<file path="src/rtl/seven_segment_pkg.sv">
// rtl/seven_segment_pkg.sv - segment patterns and pattern type shared by the display logic
package seven_segment_pkg;

    // Bit order {g,f,e,d,c,b,a}, active-high (1 = segment lit)
    typedef logic [6:0] seg_t;

    localparam seg_t SEG_0     = 7'h3F;
    localparam seg_t SEG_1     = 7'h06;
    localparam seg_t SEG_2     = 7'h5B;
    localparam seg_t SEG_3     = 7'h4F;
    localparam seg_t SEG_4     = 7'h66;
    localparam seg_t SEG_5     = 7'h6D;
    localparam seg_t SEG_6     = 7'h7D;
    localparam seg_t SEG_7     = 7'h07;
    localparam seg_t SEG_8     = 7'h7F;
    localparam seg_t SEG_9     = 7'h6F;
    localparam seg_t SEG_BLANK = 7'h00;

    localparam int unsigned NUM_W = 5;
    localparam int unsigned BCD_W = 4;

    // Mask applied after encoding; all-ones flips to common-anode drive
    function automatic seg_t polarity_mask(input bit active_low);
        return active_low ? 7'h7F : 7'h00;
    endfunction

endpackage

</file>
<file path="src/rtl/seg7_digit_encoder.sv">
// rtl/seg7_digit_encoder.sv - combinational 4-bit BCD to active-high 7-segment pattern
module seg7_digit_encoder
    import seven_segment_pkg::*;
(
    input  logic [3:0] bcd,
    output logic [6:0] seg
);

    always_comb begin
        seg = SEG_BLANK;
        unique case (bcd)
            4'd0:    seg = SEG_0;
            4'd1:    seg = SEG_1;
            4'd2:    seg = SEG_2;
            4'd3:    seg = SEG_3;
            4'd4:    seg = SEG_4;
            4'd5:    seg = SEG_5;
            4'd6:    seg = SEG_6;
            4'd7:    seg = SEG_7;
            4'd8:    seg = SEG_8;
            4'd9:    seg = SEG_9;
            // 10..15 cannot come from the splitter but stay dark rather than show garbage
            default: seg = SEG_BLANK;
        endcase
    end

endmodule

</file>
<file path="src/rtl/seven_segment_disp.sv">
// rtl/seven_segment_disp.sv - registered two-digit 7-segment driver for a 0..31 value; LEADING_ZERO_BLANK_EN blanks a zero tens digit
module seven_segment_disp
    import seven_segment_pkg::*;
#(
    parameter bit ACTIVE_LOW = 1'b0
) (
    input  logic       clk,
    input  logic       rst_n,
    input  logic       en,
    input  logic [4:0] number,
    output logic [6:0] tens_digit,
    output logic [6:0] ones_digit
);

    localparam seg_t POL_MASK = polarity_mask(ACTIVE_LOW);
    localparam seg_t OFF_PAT  = SEG_BLANK ^ POL_MASK;

    logic [1:0] tens_val;
    logic [4:0] tens_times_ten;
    logic [4:0] ones_full;
    logic [3:0] tens_bcd;
    logic [3:0] ones_bcd;
    seg_t       tens_enc;
    seg_t       ones_enc;
    seg_t       tens_shown;
    seg_t       tens_next;
    seg_t       ones_next;

    // Range compare instead of a divider: the quotient can only be 0..3
    always_comb begin
        tens_val       = 2'd0;
        tens_times_ten = 5'd0;
        if (number >= 5'd30) begin
            tens_val       = 2'd3;
            tens_times_ten = 5'd30;
        end else if (number >= 5'd20) begin
            tens_val       = 2'd2;
            tens_times_ten = 5'd20;
        end else if (number >= 5'd10) begin
            tens_val       = 2'd1;
            tens_times_ten = 5'd10;
        end
    end

    assign ones_full = number - tens_times_ten;
    assign ones_bcd  = ones_full[3:0];
    assign tens_bcd  = {2'b00, tens_val};

    seg7_digit_encoder u_tens_enc (
        .bcd (tens_bcd),
        .seg (tens_enc)
    );

    seg7_digit_encoder u_ones_enc (
        .bcd (ones_bcd),
        .seg (ones_enc)
    );

`ifdef LEADING_ZERO_BLANK_EN
    assign tens_shown = (tens_val == 2'd0) ? SEG_BLANK : tens_enc;
`else
    assign tens_shown = tens_enc;
`endif

    assign tens_next = tens_shown ^ POL_MASK;
    assign ones_next = ones_enc ^ POL_MASK;

    always_ff @(posedge clk or negedge rst_n) begin
        if (!rst_n) begin
            tens_digit <= OFF_PAT;
            ones_digit <= OFF_PAT;
        end else if (en) begin
            tens_digit <= tens_next;
            ones_digit <= ones_next;
        end
    end

endmodule

</file>
<file path="config.mk">
export PLATFORM = asap7
export DESIGN_NAME = seven_segment_disp
export DESIGN_NICKNAME = d
export VERILOG_FILES = /design/src/rtl/seven_segment_pkg.sv /design/src/rtl/seg7_digit_encoder.sv /design/src/rtl/seven_segment_disp.sv
export SDC_FILE = /design/constraint.sdc
export NUM_CORES = 1
export LEC_CHECK = 0
export ABC_CLOCK_PERIOD_IN_PS = 130
export BUFFER_PORTS_ARGS = -buffer_cell BUFx2_ASAP7_75t_R
export CAP_MARGIN = 20
export CORE_ASPECT_RATIO = 1.2
export CORE_UTILIZATION = 57
export CORNER = BC
export CTS_BUF_LIST = BUFx4_ASAP7_75t_R
export DETAILED_ROUTE_END_ITERATION = 7
export PLACE_DENSITY = 0.92
export SLEW_MARGIN = 15
export SYNTH_ARGS = -nofsm -noshare
export SYNTH_HDL_FRONTEND = slang
export SYNTH_SLANG_ARGS = --single-unit
export TNS_END_PERCENT = 5
</file>
<file path="constraint.sdc">
# times in ps, capacitances in fF
create_clock -name clk -period 130 [get_ports clk]
set_input_delay 0 -clock clk [delete_from_list [all_inputs] [get_ports clk]]
set_output_delay 0 -clock clk [all_outputs]
set_load 2 [all_outputs]
</file>
# After elaboration in Yosys (flattened, before gate mapping)

Memory sizes are Yosys's and may differ from the RTL's. A register that Yosys moved wholly into a read port is not among the register bits.
Index checks and enable logic that the tools add are counted.

Register bits: 0
Memory bits (read-only): 224
Input port bits: 8
Output and inout bits: 14
Logic and storage cells: 14
Memories kept: 2

Memories:

| memory           | words | width | read ports | clocked after Yosys merged registers in | wr ports | RTL line                 | RTL |
|---|---|---|---|---|---|---|---|
| (name not given) | 16    | 7     | 1          | 1                                       | 0        | seg7_digit_encoder.sv:11 | `unique case (bcd)` |
| (name not given) | 16    | 7     | 1          | 1                                       | 0        | seg7_digit_encoder.sv:11 |  |

Add/subtract/negate cells: 1
Magnitude comparators: 3
Multiplexer cells: 6
Reduce and logical (&&, ||, !) cells: 2

Operators with widths:

| kind                                                                                | count |
|---|---|
| 4-bit 2-to-1 mux                                                                    | 3 |
| 5-bit greater-or-equal comparator, second input constant                            | 2 |
| 5-bit by 4-bit greater-or-equal comparator with 1-bit output, second input constant | 1 |
| 2-bit 2-to-1 mux                                                                    | 2 |
| 4-bit subtractor                                                                    | 1 |
| 1-bit zero test                                                                     | 2 |
| 1-bit 2-to-1 mux                                                                    | 1 |

# Logic depth before layout (Yosys ltp)

Gate-level depths: netlist of the first run.

Depth after elaboration: 5
Depth in mapped cells: 6

# By module

From an unflattened synthesis of the first run, not the netlist that was laid out.

Cell total of the unflattened synthesis: 132
Area total of the unflattened synthesis: 15.644 um^2

By module, submodules not included:

| module                          | times used | cells an instance | area each (um^2) | sequential area each (um^2) |
|---|---|---|---|---|
| seven_segment_disp              | 1          | 82                | 10.731           | 5.307 |
| seg7_digit_encoder (u_ones_enc) | 1          | 25                | 2.464            | 0.000 |
| seg7_digit_encoder (u_tens_enc) | 1          | 25                | 2.449            | 0.000 |

# Worst setup path before layout of the first run

Ideal clock, no wire load.

Kind: in2reg
From: in number[2]
To: reg ones_digit[1]
Arrival time: 96.3 ps
Slack: 19.0 ps
Cell stages on the path: 6
Path through: BUFx6f -> INVx4 -> BUFx12f -> AO211x2 -> AND4x1 -> OA31x2

Cells in the longest elaborated chain, start to end: 5
Elaborated cells on any way between the ends: 7
Classes of those cells: add/sub (1); order compare (3); mux (3)

RTL lines:

| item                                                         | RTL line                 | RTL |
|---|---|---|
| start, declared                                              | seven_segment_disp.sv:10 | `input logic [4:0] number,` |
| 5-bit by 4-bit greater-or-equal comparator with 1-bit output | seven_segment_disp.sv:39 | `end else if (number >= 5'd10) begin` |
| 4-bit 2-to-1 mux                                             | seven_segment_disp.sv:39 |  |
| 4-bit 2-to-1 mux                                             | seven_segment_disp.sv:36 | `end else if (number >= 5'd20) begin` |
| 4-bit 2-to-1 mux                                             | seven_segment_disp.sv:33 | `if (number >= 5'd30) begin` |
| 4-bit subtractor (*)                                         | seven_segment_disp.sv:45 | `assign ones_full = number - tens_times_ten;` |
| end, declared                                                | seven_segment_disp.sv:12 | `output logic [6:0] ones_digit` |

Mark *: on every way between the ends. The rest lies on a longest branch, timed or not.

# Worst setup path in the final report of the first run

From: reg ones_digit[6]
To: out ones_digit[6]

No word-level cell between the ends.

==> flow_results.org, run 1 <==
** Worst hold path
- The worst hold path terminates at tens_digit[5]$_DFFE_PN0P_.
- The worst hold path belongs to the class input pin to flop.
- Hold Path Origin :: number[4]
- WHS Path Cells :: 4

** Synthesis
- Synthesis produced 114 cells.
- Of all flip-flops after synthesis, the portion carrying an async set or reset was 100.0%.
- After synthesis, flip-flops and latches occupy 32.25% of the total area.
- Yosys top cell by area :: DFFASRHQNx1_ASAP7_75t_R
- Counting instances in the post-synthesis netlist gives the leading cell types as INVx1_ASAP7_75t_R (16), DFFASRHQNx1_ASAP7_75t_R (13), AO21x1_ASAP7_75t_R (10), BUFx2_ASAP7_75t_R (7).
- The most used flip-flop cell after synthesis is DFFASRHQNx1_ASAP7_75t_R.
- Of the total synthesized cell area, the portion taken by AND, OR, NAND and NOR gates is 19.37%.
- Post-synthesis cell type count :: 34
- Flip-flop and latch count after synthesis :: 13
- Sorting the synthesized cells by area gives the leading types as DFFASRHQNx1_ASAP7_75t_R (32%), AO21x1_ASAP7_75t_R (5.7%), OA31x2_ASAP7_75t_R (5.7%), INVx1_ASAP7_75t_R (4.6%), OA211x2_ASAP7_75t_R (4.6%).
- Yosys top cell area share :: 32.25%
- Summing the areas of all xor and xnor instances in the mapped netlist gives 3.149% of the synthesized area.
- After synthesis, the largest family of logic cells by area is compound AO/OA/AOI/OAI gates.
- Syn. warnings :: 1
- Of the total synthesized cell area, the portion taken by full adders, half adders and majority gates is 1.718%.
- Summing the areas of all compound-gate instances in the mapped netlist gives 28.82% of the synthesized area.
- The most common cell in the synthesized netlist is INVx1_ASAP7_75t_R.
- Each instance of the synthesized netlist takes up on average 0.1340 µm².
- Total standard cell area after synthesis :: 15.28 µm²

** Power and ir drop
- In this run switching power makes up 31.43% of total power.
- Clock power frac :: 28.0%
- Across the VDD grid, the largest voltage drop is 10210 µV.
- Internal power summed over all cells :: 0.0002957 W
- Combinational logic is responsible for 36.8% of the overall power.
- In this run the power spent charging and discharging nets is 0.0001355 W.
- For this design the static power due to leakage is 9.689 nW.
- In this run, flip-flops and latches consume 35.2% of the power.
- Cell area power density :: 22700 mW/mm²

** Worst setup path
- Endpoint type of the worst setup path :: output port
- R2R Path End :: ones_digit[6]$_DFFE_PN0P_
- Worst reg2reg path depth :: 2
- The worst setup path is launched from a flop.
- Minimum setup slack among reg-to-reg paths :: 38 ps
- Data on the critical path is required at its endpoint by 130 ps.
- Worst setup path category :: flop to output port
- STA puts the critical path data arrival time at 106 ps.
- The startpoint identified for the worst register-to-register timing path is ones_digit[6]$_DFFE_PN0P_.
- Along the worst path, the maximum fanout reaches 2.
- The most critical setup path has its startpoint at ones_digit[6]$_DFFE_PN0P_.

** Cells and area
- With fillers left out, the area of the finished cells amounts to 19.00 µm².
- Of the cells placed in the final design, the portion with a size suffix greater than 1 is 47.10%.
- Counting the fill cells in the layout gives 136.
- Relative to the synthesized area, the layout overhead comes to 24.33%.
- The net count of the finished layout is 164.
- Antenna cells :: 0

** STA
- Hold timing on the final database bottoms out at a slack of 5.752 ps.
- The worst path in the final design needs a cycle of 105.5 ps, including I/O delays and setup.
- Post-route fraction of the period consumed by the critical path :: 81.18%
- Across all setup checks in the final design, the least slack found is 24.47 ps.
- Slew HR :: 83.05%
- For the final database, setup skew stands at 0 ps.
- Fin. max-slew vios :: 0
- Setup Total Neg Slack :: 0 ps
- Transition at the pin with the smallest max-transition slack :: 54.25 ps
- Setup repair after global routing left no endpoint under its margin.
- Setup violations remaining at the end of the flow were counted as 0.
- Number of hold violations in the final report :: 0
- Achievable Freq :: 9476 MHz

** Routing
- The first routing iteration left 8 violations.
- Dividing the detail-routed wire length by the instance count gives 1.492 µm.
- In the routed design, unresolved DRC markers number 0.
- Post-detailed-route count of antenna-violating nets :: 0
- Total routed wirelength :: 291 µm
- The pre-antenna-repair detailed-routing pass consisted of 4 iterations.
- In the routed layout, each cell is associated on average with a via count of 6.190.
- For this block, the via count after detailed routing is 1207.

** Floorplanning
- After floorplanning, the core was sized to cover 25.37 µm².
- Die boundary width :: 6.726 µm
- For this configuration, the core starts out at a cell density of 60.23%.
- Y dimension of the die :: 7.671 µm
- The floorplan has 20 rows.
- During I/O placement, the number of pins put on the boundary was 22.
- Die Outline Area :: 51.60 µm²

** Place
- Area after detailed placement :: 18.23 µm²
- Detailed Place HPWL :: 224.4 µm
- Total of buffers placed on input and output ports :: 21
- Setup slack at placement :: 2.724 ps
- Routability-driven placement finished with a final weighted congestion of 0.4649.

** Clock network
- After clock tree synthesis, the clock-pin slew on the worst setup and hold paths is 12 ps.
- CTS tree :: built
- Sink Count :: 13
- CTS built an H-tree with a depth of 1.
- In this run the deepest clock path goes through 2 buffers.
- In this run the clock root is driven by a BUFx4_ASAP7_75t_R.
- In this run the post-CTS setup repair buffer count came out at 0.
- Clock tree synthesis inserted a total of 3 buffers.
- Worst-skew pair later-pin latency :: 36 ps

** GRT
- Overall fraction of global-route tracks in use :: 7.621%
- Global-route wire length before repair :: 482 µm
- Via count of the first global-routing pass :: 1104
- The total overflow left after global routing is 0.
- Entering global routing, the biggest net connects 14 pins.

** Status
- Run status :: finished, final reports clean

** Job
- The tool flagged a number of max-cap violations equal to 0.
sequential cells by signal (all words and copies together), names as in the netlist:
| name | flops |
|---|---|
| ones_digit | 7 |
| tens_digit | 6 |
layout make-up:
class / count / area (µm²) / area share [%]
multi-input cells: 69 / 8.106 / 42.67
flip-flops and latches: 13 / 4.928 / 25.94
repair buffers: 37 / 2.916 / 15.35
well taps: 40 / 1.166 / 6.140
inverters: 19 / 0.9040 / 4.758
tie cells: 13 / 0.5686 / 2.993
clock buffers: 4 / 0.4082 / 2.149
placed cells by master, fill, tap and decap left out, types with 3 or more instances in the layout:
master	n
OA21x2_ASAP7_75t_R	3
NAND2x1_ASAP7_75t_R	6
AND3x1_ASAP7_75t_R	4
BUFx3_ASAP7_75t_R	10
BUFx2_ASAP7_75t_R	26
OR3x1_ASAP7_75t_R	6
TIEHIx1_ASAP7_75t_R	13
OA211x2_ASAP7_75t_R	6
INVx1_ASAP7_75t_R	16
OA31x2_ASAP7_75t_R	4
DFFASRHQNx1_ASAP7_75t_R	13
AND2x2_ASAP7_75t_R	3
OR4x1_ASAP7_75t_R	6
AO21x1_ASAP7_75t_R	10
BUFx4_ASAP7_75t_R	4
critical path, cell delays in order (launching register included):
cell,delay [ps]
DFFASRHQNx1_ASAP7_75t_R,45
INVx1_ASAP7_75t_R,9
BUFx2_ASAP7_75t_R,15
power by group through the flow:
stage	Clock (W)	Sequential, W	Combinational, W
floorplan	0	0.000154	0.000121
global placement	0	0.000154	0.000152
detailed placement	0	0.000155	0.000155
CTS	0.000123	0.000152	0.000158
global route	0.000127	0.000152	0.000165
finish	0.000121	0.000152	0.000159
metal layers:
metal / wire [µm] / share of wire, % / vias up / global-route usage [%]
M2: 91 / 31 / 649 / 14.76
M4: 27 / 9.3 / 14 / 2.039
M7: 0 / 0 / - / 0
M3: 159 / 55 / 79 / 16.36
M5: 13 / 4.5 / 0 / 3.897
M1: - / - / 465 / -
M6: 0 / 0 / 0 / 0
metrics by stage:
step | utilization, % | total power (W) | std cells
3_3_place_gp | 71.84 | 0.0003060 | 186
2_1_floorplan | - | 0.0002751 | 126
6_report | 74.89 | 0.0004313 | 195
5_1_grt | 74.89 | 0.0004449 | 195
4_1_cts | 74.89 | 0.0004328 | 195
3_5_place_dp | 71.84 | 0.0003093 | 186
cells by family after synthesis:
family	after synthesis
adders and majority gates	2
xor gates and xnor gates	3
other	1
buffers and inverters	31
and+or+nand+nor	31
AOI/OAI and AO/OA	33
DFF	13
timing repair:
action	CTS	global route
gates resized for setup	0	0
hold endpoints to repair	18	0
hold buffers	5	0
how the worst max path moves through the flow:
stage	end	slack, ps	cells past startpoint
6_report	ones_digit[6]	24	2
4_1_cts	ones_digit[6]	24	2
5_1_grt	ones_digit[6]	20	2
3_3_place_gp	ones_digit[2]$_DFFE_PN0P_	5	5
2_1_floorplan	ones_digit[1]$_DFFE_PN0P_	19	6
3_5_place_dp	ones_digit[2]$_DFFE_PN0P_	3	5
Power figures use the tool's default switching activity.
==> run 2: changes to the inputs <==
- ABC_CLOCK_PERIOD_IN_PS: 130 -> 110
- clock period: 130 -> 110 ps (I/O delays scaled with it)
==> flow_results.org, run 2 (synthesis gave the netlist of run 1 again) <==
** Power and ir drop
- The share of total power dissipated in the clock network is 27.4%.
- Power spread over the standard cell area amounts to 26410 mW/mm².
- For this design the total switching power over the nets is 0.0001616 W.
- Combinational logic is responsible for 38.2% of the overall power.
- Lkg Pwr :: 10.24 nW
- In this run switching power makes up 31.03% of total power.
- Largest voltage drop on the vdd net :: 14650 µV
- Fraction of power consumed by sequential logic :: 34.4%
- Internal power summed over all cells :: 0.0003590 W

** STA
- Setup Total Neg Slack :: 0 ps
- Fin. max-slew vios :: 0
- Post-layout min period :: 105.7 ps
- Setup violations remaining at the end of the flow were counted as 0.
- Measured against its own limit, the worst slew margin works out to 83.55%.
- Of the available clock period, the critical path in the final layout requires 96.11%.
- Once routing completed, OpenROAD measured the worst setup slack at 4.277 ps.
- Number of hold violations in the final report :: 0
- Transition at the pin with the smallest max-transition slack :: 52.63 ps
- The clock arrives with 0 ps of skew.
- RSZ-0062 raised after global routing :: no
- Derived from the worst setup path, the maximum achievable clock frequency is 9459 MHz.

** Clock network
- Cell at the root of the clock tree :: BUFx4_ASAP7_75t_R
- CTS tree :: built
- Clock-pin slew on the worst setup and hold paths :: 13 ps
- In this run the deepest clock path goes through 2 buffers.
- Worst-skew pair later-pin latency :: 36 ps
- Clock buffers created by TritonCTS :: 3
- Counting every sink on the clock net gives 13.
- Htree depth :: 1

** Worst setup path
- Worst setup path category :: flop to output port
- Critical path launch point type :: flop
- Endpoint type of the worst setup path :: output port
- At the worst endpoint, the required time is 110 ps.
- Data arrival time of the worst path :: 106 ps
- In this run the register-to-register setup slack is 8 ps.
- Maximum fanout along the worst path :: 2

** Cells and area
- Multi-input combinational cell area :: 8.106 µm²
- Largest register FFs :: 7
- Total Nets Final :: 172
- The filler cells instantiated in the layout total 136.
- Counting flops per register, the top entry is ones_digit.
- Commonest non-fill, non-tap cell in the layout :: BUFx2_ASAP7_75t_R
- The sequential cells in the finished layout cover a total of 4.928 µm².
- The largest registers in the layout are ones_digit (7), tens_digit (6).
- The number of antenna diodes in the final layout is 0.
- The library cells used most frequently in the layout, excluding fill and tap cells, are BUFx2_ASAP7_75t_R (25), BUFx3_ASAP7_75t_R (19), INVx1_ASAP7_75t_R (16).
- Relative to the synthesized area, the layout overhead comes to 29.01%.
- The post-route netlist has 49.69% of its cells at a drive strength greater than 1.
- At the end of the flow the core is filled with cells to 77.70%.

** Place
- RePlAce Congestion :: 0.4661
- Detailed placement finished with a half-perimeter wire length of 227.2 µm.
- Buffers placed on the I/O ports in this run total 21.
- OpenSTA, run right after detailed placement, puts the worst setup slack at -13.66 ps.

** Routing
- Post-detailed-route count of antenna-violating nets :: 0
- Via count :: 1199
- For this block, wires on M2 add up to 94 µm.
- DR DRC count :: 0
- M3 wire len :: 154 µm
- After detailed routing, the average wire length per cell comes to 1.404 µm.
- Initial detailed-routing violation count :: 21
- Number of vias per cell after detailed routing :: 5.906
- Total routed wirelength :: 285 µm
- Detailed routing placed a total of 25 µm of wire on M4.
- The first TritonRoute pass finished after 3 iterations.

** Floorplanning
- In this run the vertical extent of the chip is 7.671 µm.
- Once the floorplan was initialized, standard cells occupied 60.23% of the core.
- Pin placement for this block handled 22 I/O pins.
- The floorplan step set the die width to 6.726 µm.
- The floorplan step defined a die boundary enclosing 51.60 µm².
- The initialized floorplan defines 20 standard-cell rows.
- In this run the standard cell core region covers 25.37 µm².

** GRT
- Global routing used 7.532% of the available tracks.
- Global-route wire length before repair :: 495 µm
- Via count of the first global-routing pass :: 1183
- Global routing finished with a remaining overflow of 0.
- Maximum number of pins on one net before global-route repair :: 14

** Status
- Run status :: finished, final reports clean

** Job
- Maxcap violations :: 0

** Worst hold path
- The path class of the tightest hold or removal check is input pin to flop.
-- run 2: power by group through the flow --
stage / Combinational (W) / Sequential (W) / Clock [W]
5_1_grt: 0.000207 / 0.000180 / 0.000152
3_3_place_gp: 0.000188 / 0.000182 / 0
6_report: 0.000199 / 0.000179 / 0.000143
3_5_place_dp: 0.000191 / 0.000183 / 0
4_1_cts: 0.000195 / 0.000180 / 0.000144
2_1_floorplan: 0.000145 / 0.000182 / 0
-- run 2: area by class of cell --
class / instances / share of cell area [%]
timing repair buffer: 45 / 18.42
clock buffer: 4 / 2.071
tie: 13 / 2.885
multi-input combinational: 69 / 41.12
tap: 40 / 5.917
sequential: 13 / 25.00
inverter: 19 / 4.586
-- run 2: metal layers --
| layer | vias up | share of wire, % | track usage, % |
|---|---|---|---|
| M1 | 481 | - | - |
| M6 | 0 | 0 | 0 |
| M3 | 55 | 54 | 15.69 |
| M5 | 0 | 3.9 | 3.317 |
| M2 | 652 | 33 | 15.28 |
| M7 | - | 0 | 0 |
| M4 | 11 | 8.8 | 2.464 |
-- run 2: critical path, stage by stage, from the launching register on --
cell and delay (ps):
DFFASRHQNx1_ASAP7_75t_R 45, INVx1_ASAP7_75t_R 9, BUFx3_ASAP7_75t_R 14
-- run 2: path summary, 6_finish.rpt --
path / startpoint / to / cells after the start
max in group asynchronous: rst_n / tens_digit[5]$_DFFE_PN0P_ / 5
worst min-delay path: number[3] / ones_digit[3]$_DFFE_PN0P_ / 4
worst max-delay path: ones_digit[3]$_DFFE_PN0P_ / ones_digit[3] / 2
worst max register to register: ones_digit[6]$_DFFE_PN0P_ / ones_digit[6]$_DFFE_PN0P_ / 3
min in group asynchronous: rst_n / ones_digit[6]$_DFFE_PN0P_ / 5
worst min register to register: tens_digit[1]$_DFFE_PN0P_ / tens_digit[1]$_DFFE_PN0P_ / 1
-- run 2: what timing repair did --
item,CTS,global route
resized for setup,0,1
setup buffers,0,1
hold buffers,5,0
endpoints found under the setup margin,0,2
hold endpoints to repair,18,0
-- run 2: per-stage QoR --
step | total power, W | hold WS [ps] | std cells | instance area (µm²)
final | 0.0005206 | 8.525 | 203 | 19.71
after global routing | 0.0005388 | 8.275 | 203 | 19.71
after CTS | 0.0005185 | 7.569 | 202 | 19.61
after detailed placement | 0.0003737 | 4.267 | 193 | 18.84
after global placement | 0.0003700 | 4.253 | 193 | 18.84
after floorplan | 0.0003267 | -16.90 | 126 | 15.92
